==> src/rtl/i2c_req_arbiter.sv <==
// rtl/i2c_req_arbiter.sv - round-robin arbiter sharing one I2C engine among NUM_REQ requesters
//
// Optional feature macro: I2C_ARB_TIMEOUT_EN
//   defined   - WAIT_DONE is bounded by TIMEOUT_CYC cycles; on expiry m_abort pulses
//               and the requester gets an error response
//   undefined - WAIT_DONE waits for m_done indefinitely; m_abort is tied 0
//
// Ports:
//   clk, resetn                    clock, synchronous active-low reset
//   req_valid/req_ready            per-requester request / one-hot grant
//   req_rw, req_addr, req_wdata    per-requester fields (7-bit addr, 8-bit data slices)
//   rsp_valid, rsp_rdata, rsp_err  one-hot completion pulse, read byte, NACK/timeout flag
//   m_start, m_rw, m_addr, m_wdata engine command
//   m_done, m_ack_err, m_rdata     engine completion
//   m_abort                        engine abort pulse (timeout build only)
module i2c_req_arbiter #(
    parameter int NUM_REQ     = 4,
    parameter int TIMEOUT_CYC = 2048
) (
    input  logic                   clk,
    input  logic                   resetn,
    input  logic [NUM_REQ-1:0]     req_valid,
    output logic [NUM_REQ-1:0]     req_ready,
    input  logic [NUM_REQ-1:0]     req_rw,
    input  logic [NUM_REQ*7-1:0]   req_addr,
    input  logic [NUM_REQ*8-1:0]   req_wdata,
    output logic [NUM_REQ-1:0]     rsp_valid,
    output logic [7:0]             rsp_rdata,
    output logic                   rsp_err,
    output logic                   m_start,
    output logic                   m_rw,
    output logic [6:0]             m_addr,
    output logic [7:0]             m_wdata,
    input  logic                   m_done,
    input  logic                   m_ack_err,
    input  logic [7:0]             m_rdata,
    output logic                   m_abort
);

    localparam int PTR_W = $clog2(NUM_REQ);
    localparam logic [NUM_REQ-1:0] ONE = {{(NUM_REQ-1){1'b0}}, 1'b1};

    typedef enum logic [1:0] {IDLE, ISSUE, WAIT_DONE, RESP} state_t;

    state_t           state;
    state_t           state_nxt;
    logic [PTR_W-1:0] rr_ptr;
    logic [PTR_W-1:0] grant;
    logic [PTR_W-1:0] gnt_idx;
    logic [PTR_W-1:0] cand;
    logic             gnt_found;
    logic             cur_rw;
    logic [6:0]       cur_addr;
    logic [7:0]       cur_wdata;
    logic             timeout_hit;

    // Search upward from rr_ptr with wrap; first asserted req_valid wins.
    always_comb begin
        gnt_found = 1'b0;
        gnt_idx   = '0;
        cand      = '0;
        for (int i = 0; i < NUM_REQ; i++) begin
            cand = PTR_W'((int'(rr_ptr) + i) % NUM_REQ);
            if (!gnt_found && req_valid[cand]) begin
                gnt_found = 1'b1;
                gnt_idx   = cand;
            end
        end
    end

`ifdef I2C_ARB_TIMEOUT_EN
    localparam int CNT_W = $clog2(TIMEOUT_CYC + 1);
    logic [CNT_W-1:0] to_cnt;

    // Cleared in ISSUE so the first WAIT_DONE cycle sees 0.
    always_ff @(posedge clk) begin
        if (!resetn) begin
            to_cnt <= '0;
        end else if (state == ISSUE) begin
            to_cnt <= '0;
        end else if (state == WAIT_DONE) begin
            to_cnt <= to_cnt + 1'b1;
        end
    end

    assign timeout_hit = (to_cnt == CNT_W'(TIMEOUT_CYC - 1));
`else
    logic unused_timeout;
    assign unused_timeout = (TIMEOUT_CYC > 0);
    assign timeout_hit    = 1'b0;
`endif

    // State register
    always_ff @(posedge clk) begin
        if (!resetn) begin
            state <= IDLE;
        end else begin
            state <= state_nxt;
        end
    end

    // Next-state logic
    always_comb begin
        state_nxt = state;
        case (state)
            IDLE:      if (gnt_found) state_nxt = ISSUE;
            ISSUE:     state_nxt = WAIT_DONE;
            WAIT_DONE: if (m_done || timeout_hit) state_nxt = RESP;
            RESP:      state_nxt = IDLE;
            default:   state_nxt = IDLE;
        endcase
    end

    // Output logic
    always_comb begin
        req_ready = '0;
        rsp_valid = '0;
        m_start   = 1'b0;
        m_abort   = 1'b0;
        case (state)
            IDLE:      if (gnt_found) req_ready = ONE << gnt_idx;
            ISSUE:     m_start = 1'b1;
            WAIT_DONE: m_abort = timeout_hit && !m_done;  // m_done wins a tie
            RESP:      rsp_valid = ONE << grant;
            default:   ;
        endcase
    end

    // Transaction fields and response registers
    always_ff @(posedge clk) begin
        if (!resetn) begin
            rr_ptr    <= '0;
            grant     <= '0;
            cur_rw    <= 1'b0;
            cur_addr  <= '0;
            cur_wdata <= '0;
            rsp_rdata <= '0;
            rsp_err   <= 1'b0;
        end else begin
            case (state)
                IDLE: begin
                    if (gnt_found) begin
                        grant     <= gnt_idx;
                        cur_rw    <= req_rw[gnt_idx];
                        cur_addr  <= req_addr[int'(gnt_idx)*7 +: 7];
                        cur_wdata <= req_wdata[int'(gnt_idx)*8 +: 8];
                    end
                end
                WAIT_DONE: begin
                    if (m_done) begin
                        rsp_rdata <= cur_rw ? m_rdata : 8'h00;
                        rsp_err   <= m_ack_err;
                    end else if (timeout_hit) begin
                        rsp_rdata <= 8'h00;
                        rsp_err   <= 1'b1;
                    end
                end
                RESP: begin
                    rr_ptr <= (grant == PTR_W'(NUM_REQ - 1)) ? '0 : grant + 1'b1;
                end
                default: ;
            endcase
        end
    end

    assign m_rw    = cur_rw;
    assign m_addr  = cur_addr;
    assign m_wdata = cur_wdata;

endmodule

==> config.mk <==
export PLATFORM = asap7
export DESIGN_NAME = i2c_req_arbiter
export DESIGN_NICKNAME = d
export VERILOG_FILES = /design/src/rtl/i2c_req_arbiter.sv
export SDC_FILE = /design/constraint.sdc
export NUM_CORES = 1
export LEC_CHECK = 0
export ABC_CLOCK_PERIOD_IN_PS = 740
export BUFFER_PORTS_ARGS = -buffer_cell BUFx3_ASAP7_75t_R
export CAP_MARGIN = 20
export CELL_PAD_IN_SITES_DETAIL_PLACEMENT = 2
export CELL_PAD_IN_SITES_GLOBAL_PLACEMENT = 2
export CORE_UTILIZATION = 33
export CORNER = TC
export CTS_CLUSTER_DIAMETER = 20
export DETAILED_ROUTE_END_ITERATION = 7
export PLACE_DENSITY = 0.94
export SYNTH_ARGS = -nofsm -noshare
export SYNTH_HDL_FRONTEND = slang
export SYNTH_SLANG_ARGS = --single-unit
==> constraint.sdc <==
# times in ps, capacitances in fF
create_clock -name clk -period 740 [get_ports clk]
set_clock_uncertainty 15 [all_clocks]
set_input_delay 148 -clock clk [delete_from_list [all_inputs] [get_ports clk]]
set_output_delay 148 -clock clk [all_outputs]
set_load 0.5 [all_outputs]
==> reports/metrics.cfg, run 1 <==
[critical_path]
reg2regPathDepth=5
cpPeakStageDelay_ps=125
crit_path_max_fanout=23
cp_cell_sequence=INVx1, AO21x1, AO221x2, AND3x1, BUFx3
crit_path_end_kind=output pin
path_class=reg -> out
crit_buf_inv=2
crit_family=compound AO/OA/AOI/OAI gates
cp-start-kind=flop
cp.required_ps=577
arrival_ps=442
crit_cells=5
cp_slowest_cell=DFFHQNx1

[clock_network]
clock_path_buffers=2
hold_buffers=0
ctsResizeCount=0
cts_sinks=31
clk_latency_ps=57
postCtsSetupRepairBufs=0
path_clk_slew_ps=24
cts_tree=done
cts-root-buf=BUFx4
htree_levels=2
cts_buffers=5

[final_layout]
final_cell_mix=BUFx3 (113), OA211x2 (39), INVx1 (34), OA31x2 (32), DFFHQNx1 (31)
area_growth_pct=28.1
antenna_cells=0
finalNonFillerCells=481
n_fill_cell=738
final_nets=482
mostFrequentLayoutCell=BUFx3
layout.area.seq_um2=9.04
drive_gt1_frac=0.566
multi_input_area_um2=26.2

[min_path]
min_path_cells=2
min_path_type=reg -> reg

[yosys]
ys_top_cells_by_area=DFFHQNx1 (23%), OA31x2 (18%), OA211x2 (12%)
ys_warn_count=1
postSynthCellCount=308
synth_area_leader_cell=DFFHQNx1
synth.top_cell.area_share=0.232
synth-seq-cells=31
avgSynthCellArea_um2=0.126
synth_seq_area_share=0.232
netlist_area_um2=39.0
syn-num-nets=388
yosysUniqueCellTypes=26

[drt]
top_layer_used=M5
vias_per_cell=7.20
antenna_left=0
wl_m4_um=91
dr.first_iter.drc_count=91
wirelength_mm=1.14
wl_per_cell_um=2.37
drtPass1Iterations=3
remaining_drc_errors=0
wl_m3_um=533
num_vias=3462
m2_length_um=437

[place]
globalplace.congestion=0.534
io_buffers=113
dpl.cell_count=473
hpwl_um=934

[sta]
final-hold-violation-count=0
finalSetupTns_ps=0
fin_crit_sh=0.818
drv_slew=0
tightest_slew_ps=195
min_period_ps=605
finalSetupViolations=0
fmax_ghz=1.65
rsz0062_at_grt=no
maxSlewHeadroom=0.389
holdWs_ps=55.8

[die]
ios=115
die_area_um2=166
die_w_um=12.9
core_um2=114
row_count=39
die_y_um=12.9
start_util=0.343

[power_and_ir_drop]
powerDensity_mw_per_mm2=3330
power_leakage_nw=44.0
ir_drop_uv=1830

[grt]
overflow=0
grt_use_total=0.0823
grt_pass1_vias=3506
grt_max_degree=24
grt_pass1_wl_mm=1.74

[flow_run]
max_cap_viol_count=0

[run_status]
outcome=finished, final reports clean

[through the flow]
stage / setup WS (ps) / power, mW / cell area, µm² / util
finish: 135 / 0.166 / 49.9 / 0.439
global route: 120 / 0.172 / 49.9 / 0.439
detailed placement: 184 / 0.129 / 49.0 / 0.431
floorplan: 270 / 0.107 / 39.0 / -
global placement: 190 / 0.128 / 49.0 / 0.431
CTS: 136 / 0.167 / 49.9 / 0.439
[worst paths after layout]
check / start / to / slack (ps)
worst max-delay path: rr_ptr[1] / req_ready[0] / 135
worst min-delay path: m_wdata[4] / m_wdata[4] / 56
worst max register to register: rr_ptr[1] / m_wdata[7] / 311
worst min register to register: m_wdata[4] / m_wdata[4] / 56
[worst min-delay path, delay by kind of cell (launching register included)]
kind / cells / cell delay [ps]
compound gates: 1 / 26
flops: 1 / 50
buf+inv: 1 / 10
[kinds of logic after synthesis]
group	after synthesis	share of synthesized area
AOI/OAI and AO/OA	138	0.497
and+or+nand+nor	75	0.170
buffers and inverters	62	0.0954
DFF	31	0.232
xor gates and xnor gates	1	0.00412
other	1	0.00112
[synthesized netlist by cell type, drive strengths merged]
cell type / n
NOR2: 13
AND3: 31
AO221: 17
NAND2: 5
INV: 36
OR3: 2
XNOR2: 1
AOI21: 1
OR4: 1
DFFHQN: 31
OA211: 39
TIELO: 1
OA31: 32
AO21: 20
OA21: 11
OAI21: 2
AND2: 20
AND4: 3
BUF: 26
AO22: 16
[routing by layer]
metal	vias to the layer above	track usage
M1	1347	-
M2	1843	0.178
M3	199	0.166
M4	73	0.0242
M5	0	0.0337
M6	0	0
M7	-	0
[power breakdown]
group	internal, mW	leakage (nW)	total [mW]	switching [mW]
Sequential	0.0589	6.92	0.0632	0.00435
Combinational	0.0351	36.0	0.0636	0.0284
Clock	0.0192	1.11	0.0392	0.0199
[flip-flops by register name, indices dropped and copies added (netlist names)]
signal	flops
rsp_err	1
rr_ptr	2
m_wdata	8
rsp_rdata	8
state	2
m_addr	7
grant	2
m_rw	1
[final cells by class]
type                    count  share of cell area
clock buffers               6              0.0143
clock inverters             2             0.00350
inverters                  36              0.0327
multi-input cells         214               0.524
flip-flops and latches     31               0.181
well taps                  78              0.0456
tie cells                   1            0.000876
repair buffers            113               0.198
Note: power is estimated with default switching activity, not from simulation.
==> inputs of run 2 (changes only) <==
==> config.mk (replaced) <==
export PLATFORM = asap7
export DESIGN_NAME = i2c_req_arbiter
export DESIGN_NICKNAME = d
export VERILOG_FILES = /design/src/rtl/i2c_req_arbiter.sv
export SDC_FILE = /design/constraint.sdc
export NUM_CORES = 1
export LEC_CHECK = 0
export ABC_CLOCK_PERIOD_IN_PS = 500
export BUFFER_PORTS_ARGS = -buffer_cell BUFx3_ASAP7_75t_R
export CAP_MARGIN = 20
export CELL_PAD_IN_SITES_DETAIL_PLACEMENT = 2
export CELL_PAD_IN_SITES_GLOBAL_PLACEMENT = 2
export CORE_UTILIZATION = 28
export CORNER = TC
export CTS_CLUSTER_DIAMETER = 20
export DETAILED_ROUTE_END_ITERATION = 7
export PLACE_DENSITY = 0.86
export SYNTH_ARGS = -nofsm -noshare
export SYNTH_HDL_FRONTEND = slang
export SYNTH_SLANG_ARGS = --single-unit
==> constraint.sdc (replaced) <==
# times in ps, capacitances in fF
create_clock -name clk -period 500 [get_ports clk]
set_clock_uncertainty 15 [all_clocks]
set_input_delay 100 -clock clk [delete_from_list [all_inputs] [get_ports clk]]
set_output_delay 100 -clock clk [all_outputs]
set_load 0.5 [all_outputs]
==> reports/metrics.cfg, run 2 (synthesis gave the netlist of run 1 again) <==
[grt]
grt_pass1_vias=3555  ; +1.4%
grt_max_degree=21  ; -13%
overflow=0  ; unchanged
grt_pass1_wl_mm=1.81  ; +4.0%
grt_use_m4=0.0174  ; -0.00677
grt_use_total=0.0740  ; -0.00836
use_m3=0.149  ; -0.0169
grt.busiest_layer=M2
gr-usage-m2=0.162  ; -0.0162

[die]
die_area_um2=190  ; +15%
die_y_um=13.8  ; +7.2%
ios=115  ; unchanged
core_um2=136  ; +20%
start_util=0.286  ; -0.0562
die_w_um=13.8  ; +7.2%
row_count=43  ; +10%

[final_layout]
mostFrequentLayoutCell=BUFx3
area_growth_pct=30.2
final_nets=489  ; +1.5%
design_area_um2=50.7  ; +1.6%
drive_gt1_frac=0.572  ; +0.00637
final_cell_mix=BUFx3 (120), OA211x2 (39), INVx1 (34), OA31x2 (32), DFFHQNx1 (31)
antenna_cells=0  ; unchanged
n_fill_cell=818  ; +11%

[clock_network]
cts_buffers=5  ; unchanged
cts_tree=done
clk_latency_ps=55  ; -2 ps
path_clk_slew_ps=22  ; -2 ps
hold_buffers=0  ; unchanged
postCtsSetupRepairBufs=0  ; unchanged
clock_path_buffers=2  ; unchanged
cts_sinks=31  ; unchanged
ctsResizeCount=0  ; unchanged
cts-root-buf=BUFx4
htree_levels=2  ; unchanged

[sta]
finalSetupTns_ps=0  ; unchanged
fin_crit_sh=0.907
min_period_ps=453
setup_slack_ps=46.5  ; -88.5 ps
finalSetupViolations=0  ; unchanged
final-hold-violation-count=0  ; unchanged
rsz0062_at_grt=no
fmax_ghz=2.21
maxSlewHeadroom=0.486  ; +0.0967
tightest_slew_ps=164  ; -30.9 ps
drv_slew=0  ; unchanged

[drt]
wirelength_mm=1.16  ; +1.7%
dr.first_iter.drc_count=155  ; +70%
remaining_drc_errors=0  ; unchanged
drtPass1Iterations=4  ; +1
num_vias=3536  ; +2.1%
antenna_left=0  ; unchanged
wl_per_cell_um=2.34  ; -1.2%
vias_per_cell=7.14  ; -0.75%

[place]
hpwl_um=929  ; -0.52%
preCtsSetupSlack_ps=73.3  ; -111 ps
place_area_um2=49.9  ; +1.7%
globalplace.congestion=0.543  ; +1.7%
io_buffers=113  ; unchanged

[flow_run]
max_cap_viol_count=0  ; unchanged

[min_path]
min_path_type=reg -> reg

[critical_path]
crit_path_max_fanout=19  ; -17%
crit_path_end_kind=output pin
path_class=reg -> out
arrival_ps=338  ; -104 ps
cp.required_ps=385  ; -192 ps
cp-start-kind=flop
r2r_slack_ps=175  ; -136 ps

[power_and_ir_drop]
powerDensity_mw_per_mm2=4810  ; +45%
power.total_uw=244  ; +47%
ir_drop_uv=1420  ; -22%
power_leakage_nw=45.1  ; +2.3%

[run_status]
outcome=finished, final reports clean

==> run 2: cell count changes in the layout (fill, tap and decap cells not counted) <==
| cell | before | now |
|---|---|---|
| BUFx3 | 113 | 120 |
| INVx3 | 1 | 0 |
| BUFx4f | 0 | 1 |
| INVx5 | 1 | 0 |
==> run 2: path summary, 6_finish.rpt <==
kind,startpoint,end,cells past startpoint
setup / recovery,rr_ptr[1],req_ready[0],6
hold / removal,m_addr[5],m_addr[5],2
setup reg to reg,rr_ptr[1],m_rw,6
hold reg to reg,m_addr[5],m_addr[5],2
==> run 2: report_power, final <==
part | switching [mW] | internal, mW | leakage [nW]
combinational | 0.0444 | 0.0531 | 37.1
clock | 0.0247 | 0.0301 | 1.04
sequential | 0.00455 | 0.0873 | 6.92
total | 0.0736 | 0.170 | 45.1
==> run 2: per-layer routing <==
| layer | up-vias | wire [µm] |
|---|---|---|
| M6 | 0 | 0 |
| M7 | - | 0 |
| M5 | 0 | 74 |
| M3 | 201 | 553 |
| M4 | 75 | 70 |
| M1 | 1360 | - |
| M2 | 1900 | 459 |
==> run 2: worst max-delay path, stage by stage, from the launching register on <==
cell	delay, ps
DFFHQNx1	69
BUFx3	45
AND2x2	36
AO21x1	26
AO221x2	59
AND3x1	28
BUFx3	17
==> run 2: cell type report <==
cell class                      count  area (µm²)  area share
Timing Repair Buffer              120        10.5       0.207
Multi-Input combinational cell    214        26.2       0.516
Tie cell                            1      0.0437    0.000863
Tap cell                           86        2.51      0.0495
Inverter                           36        1.63      0.0322
Sequential cell                    31        9.04       0.178
Clock buffer                        7       0.831      0.0164
==> run 2: stage by stage <==
step	utilization	hold slack [ps]	instances
after floorplan	-	54.5	308
after global placement	0.367	55.9	488
after detailed placement	0.367	56.1	488
after CTS	0.373	56.5	495
after global routing	0.373	59.2	495
final	0.373	56.4	495
==> inputs of run 3 (changes only) <==
--- a/config.mk
+++ b/config.mk
@@ -5,6 +5,7 @@
 export SDC_FILE = /design/constraint.sdc
 export NUM_CORES = 1
 export LEC_CHECK = 0
+export ABC_AREA = 1
 export ABC_CLOCK_PERIOD_IN_PS = 500
 export BUFFER_PORTS_ARGS = -buffer_cell BUFx3_ASAP7_75t_R
 export CAP_MARGIN = 20
@@ -12,9 +13,9 @@
 export CELL_PAD_IN_SITES_GLOBAL_PLACEMENT = 2
 export CORE_UTILIZATION = 28
 export CORNER = TC
-export CTS_CLUSTER_DIAMETER = 20
+export CTS_CLUSTER_DIAMETER = 40
 export DETAILED_ROUTE_END_ITERATION = 7
-export PLACE_DENSITY = 0.86
+export PLACE_DENSITY = 0.85
 export SYNTH_ARGS = -nofsm -noshare
 export SYNTH_HDL_FRONTEND = slang
 export SYNTH_SLANG_ARGS = --single-unit
==> reports/metrics.cfg, run 3 <==
[run_status]
outcome=finished, final reports clean

[yosys]
postSynthCellCount=343  ; +11%
synthTopCellsByCount=OAI21x1 (56), AOI21x1 (53), INVx1 (40), NAND2x1 (36), NAND3x1 (34)
avgSynthCellArea_um2=0.123  ; -2.4%
async_flop_share=0  ; unchanged
synth-seq-cells=31  ; unchanged
synth_seq_area_share=0.214  ; -0.0185
ys_warn_count=1  ; unchanged
yosysUniqueCellTypes=28  ; +7.7%
netlist_area_um2=42.3  ; +8.6%
synth_area_leader_cell=DFFHQNx1
synth_ff_type=DFFHQNx1
syn-num-nets=423  ; +9.0%
ys_top_cells_by_area=DFFHQNx1 (21%), OAI21x1 (15%), AOI21x1 (15%)
yosysMostFrequentCell=OAI21x1
synth.top_cell.area_share=0.214  ; -0.0185

[power_and_ir_drop]
power_leakage_nw=47.0  ; +4.3%
power.share.switching=0.408  ; +0.106
clkPwrFrac=0.201  ; -0.023
seqPwrFrac=0.268  ; -0.108
powerDensity_mw_per_mm2=6790  ; +41%
power.total_uw=366  ; +50%
ir_drop_uv=1550  ; +9.3%
p_int_uw=217  ; +27%
comb_power_share=0.531  ; +0.132
switchingPower_uw=149  ; +100%

[sta]
tightest_slew_ps=207  ; +42.3 ps
min_period_ps=484  ; +30.9 ps
final-hold-violation-count=0  ; unchanged
fin_crit_sh=0.969  ; +0.0619
maxSlewHeadroom=0.354  ; -0.132
fmax_ghz=2.06  ; -6.4%
finalSetupViolations=0  ; unchanged
holdWs_ps=49.6  ; -6.81 ps
drv_slew=0  ; unchanged
setup_slack_ps=15.6  ; -30.9 ps

[clock_network]
clk_latency_ps=56  ; about the same
cts_sinks=31  ; unchanged
cts_tree=done
clock_path_buffers=2  ; unchanged
path_clk_slew_ps=23  ; about the same
hold_buffers=0  ; unchanged
htree_levels=2  ; unchanged
cts_buffers=5  ; unchanged
cts-root-buf=BUFx4

[critical_path]
crit_path_max_fanout=16  ; -3
r2r-end=m_wdata[0]
timing.rr.start=rr_ptr[0]
crit_path_end_kind=output pin
r2r_slack_ps=71  ; -104 ps
crit_cells=9  ; +3
cpPeakStageDelay_ps=55  ; -14 ps
cp_cell_sequence=BUFx4f, XOR2x1, OAI21x1, NAND2x2, AND2x2, NOR2x2, NOR2x2, AND3x1, BUFx3
crit_family=simple AND/OR/NAND/NOR gates
reg2regPathDepth=13  ; +7
path_class=reg -> out
arrival_ps=369  ; +31 ps
cp_slowest_cell=DFFHQNx1
cp.required_ps=385  ; about the same
crit_top_cell=NOR2x2
cp-start-kind=flop
critPathLaunch=rr_ptr[0]
crit_path_end=req_ready[3]
crit_buf_inv=2  ; unchanged

[min_path]
holdCritStartpoint=m_ack_err
min_path_type=in -> reg

[drt]
remaining_drc_errors=0  ; unchanged
wl_per_cell_um=2.09  ; -11%
antenna_left=0  ; unchanged
vias_per_cell=6.22  ; -13%
dr.first_iter.drc_count=32  ; -79%
num_vias=3354  ; -5.1%
drtPass1Iterations=2  ; -2
wirelength_mm=1.13  ; -2.7%

[final_layout]
utilization=0.362  ; -0.0111
drive_gt1_frac=0.370  ; -0.202
antenna_cells=0  ; unchanged
final_cell_mix=BUFx3 (122), OAI21x1 (56), AOI21x1 (53), INVx1 (40), NAND2x1 (36)
mostFrequentLayoutCell=BUFx3
finalNonFillerCells=539  ; +8.9%
area_growth_pct=27.2
final_nets=528  ; +8.0%

[place]
globalplace.congestion=0.547  ; +0.81%
preCtsSetupSlack_ps=55.9  ; -17.4 ps
dpl.cell_count=530  ; +8.6%
io_buffers=113  ; unchanged
hpwl_um=922  ; -0.73%

[grt]
grt_pass1_vias=3572  ; +0.48%
grt_pass1_wl_mm=1.85  ; +2.2%
overflow=0  ; unchanged
grt_max_degree=33  ; +57%
grt_use_total=0.0694  ; -0.00455

[die]
die_w_um=14.3  ; +3.6%
ios=115  ; unchanged
core_um2=149  ; +9.5%
row_count=45  ; +4.7%
die_area_um2=204  ; +7.4%
die_y_um=14.3  ; +3.6%
start_util=0.284  ; -0.00217

[flow_run]
max_cap_viol_count=0  ; unchanged

[run 3: cell types whose count changed in the layout (fill, tap and decap cells not counted), sizes merged, moves of 25 or more]
cell | before | now
OA211 | 39 | 11
OAI21 | 2 | 56
OA31 | 32 | 0
NAND2 | 5 | 40
NAND3 | 0 | 34
AOI21 | 1 | 53
AND3 | 31 | 6
[run 3: metrics by stage]
step                      TNS (ps)  area [µm²]
after floorplan                  0        42.3
after global placement           0        52.6
after detailed placement         0        52.6
after CTS                        0        53.7
after global routing        -0.431        53.9
final                            0        53.9
[run 3: worst min-delay path by stage]
stage | depth (start not counted) | slack [ps] | endpoint
floorplan | 3 | 54 | m_addr[2]
global placement | 3 | 56 | m_wdata[2]
detailed placement | 3 | 56 | m_wdata[2]
CTS | 2 | 49 | rsp_err
global route | 2 | 48 | rsp_err
finish | 2 | 50 | rsp_err
[run 3: layout make-up]
cell class	instances	area, µm²
Inverter	43	1.98
Tie cell	1	0.0437
Sequential cell	31	9.04
Fill cell	913	95.1
Tap cell	90	2.62
Timing Repair Buffer	125	11.1
Clock buffer	8	1.18
Multi-Input combinational cell	241	27.9
[run 3: layer usage]
layer  vias to the layer above  wire length [µm]  share of wire  GRT usage
M3                         153               548           0.49      0.140
M2                        1781               441           0.39      0.146
M6                           0                 0              0          0
M1                        1354                 -              -          -
M4                          66                82          0.073     0.0273
M5                           0                53          0.047     0.0237
M7                           -                 0              0          0
[run 3: what timing repair did]
action	in CTS	in global routing
gates resized for setup	0	1
setup endpoints to repair	0	4
setup buffers	0	1
[run 3: cells by family after synthesis]
family / share of synthesized area
simple gates: 0.286
xor+xnor: 0.00792
buf+inv: 0.126
other cells: 0.00103
flops: 0.214
compound gates: 0.366
[run 3: power groups by stage]
stage	logic, mW	clock network (mW)	registers (mW)
after detailed placement	0.197	0	0.101
after global routing	0.206	0.0776	0.0986
after global placement	0.194	0	0.101
after floorplan	0.154	0	0.101
final	0.194	0.0735	0.0980
after CTS	0.197	0.0748	0.0981
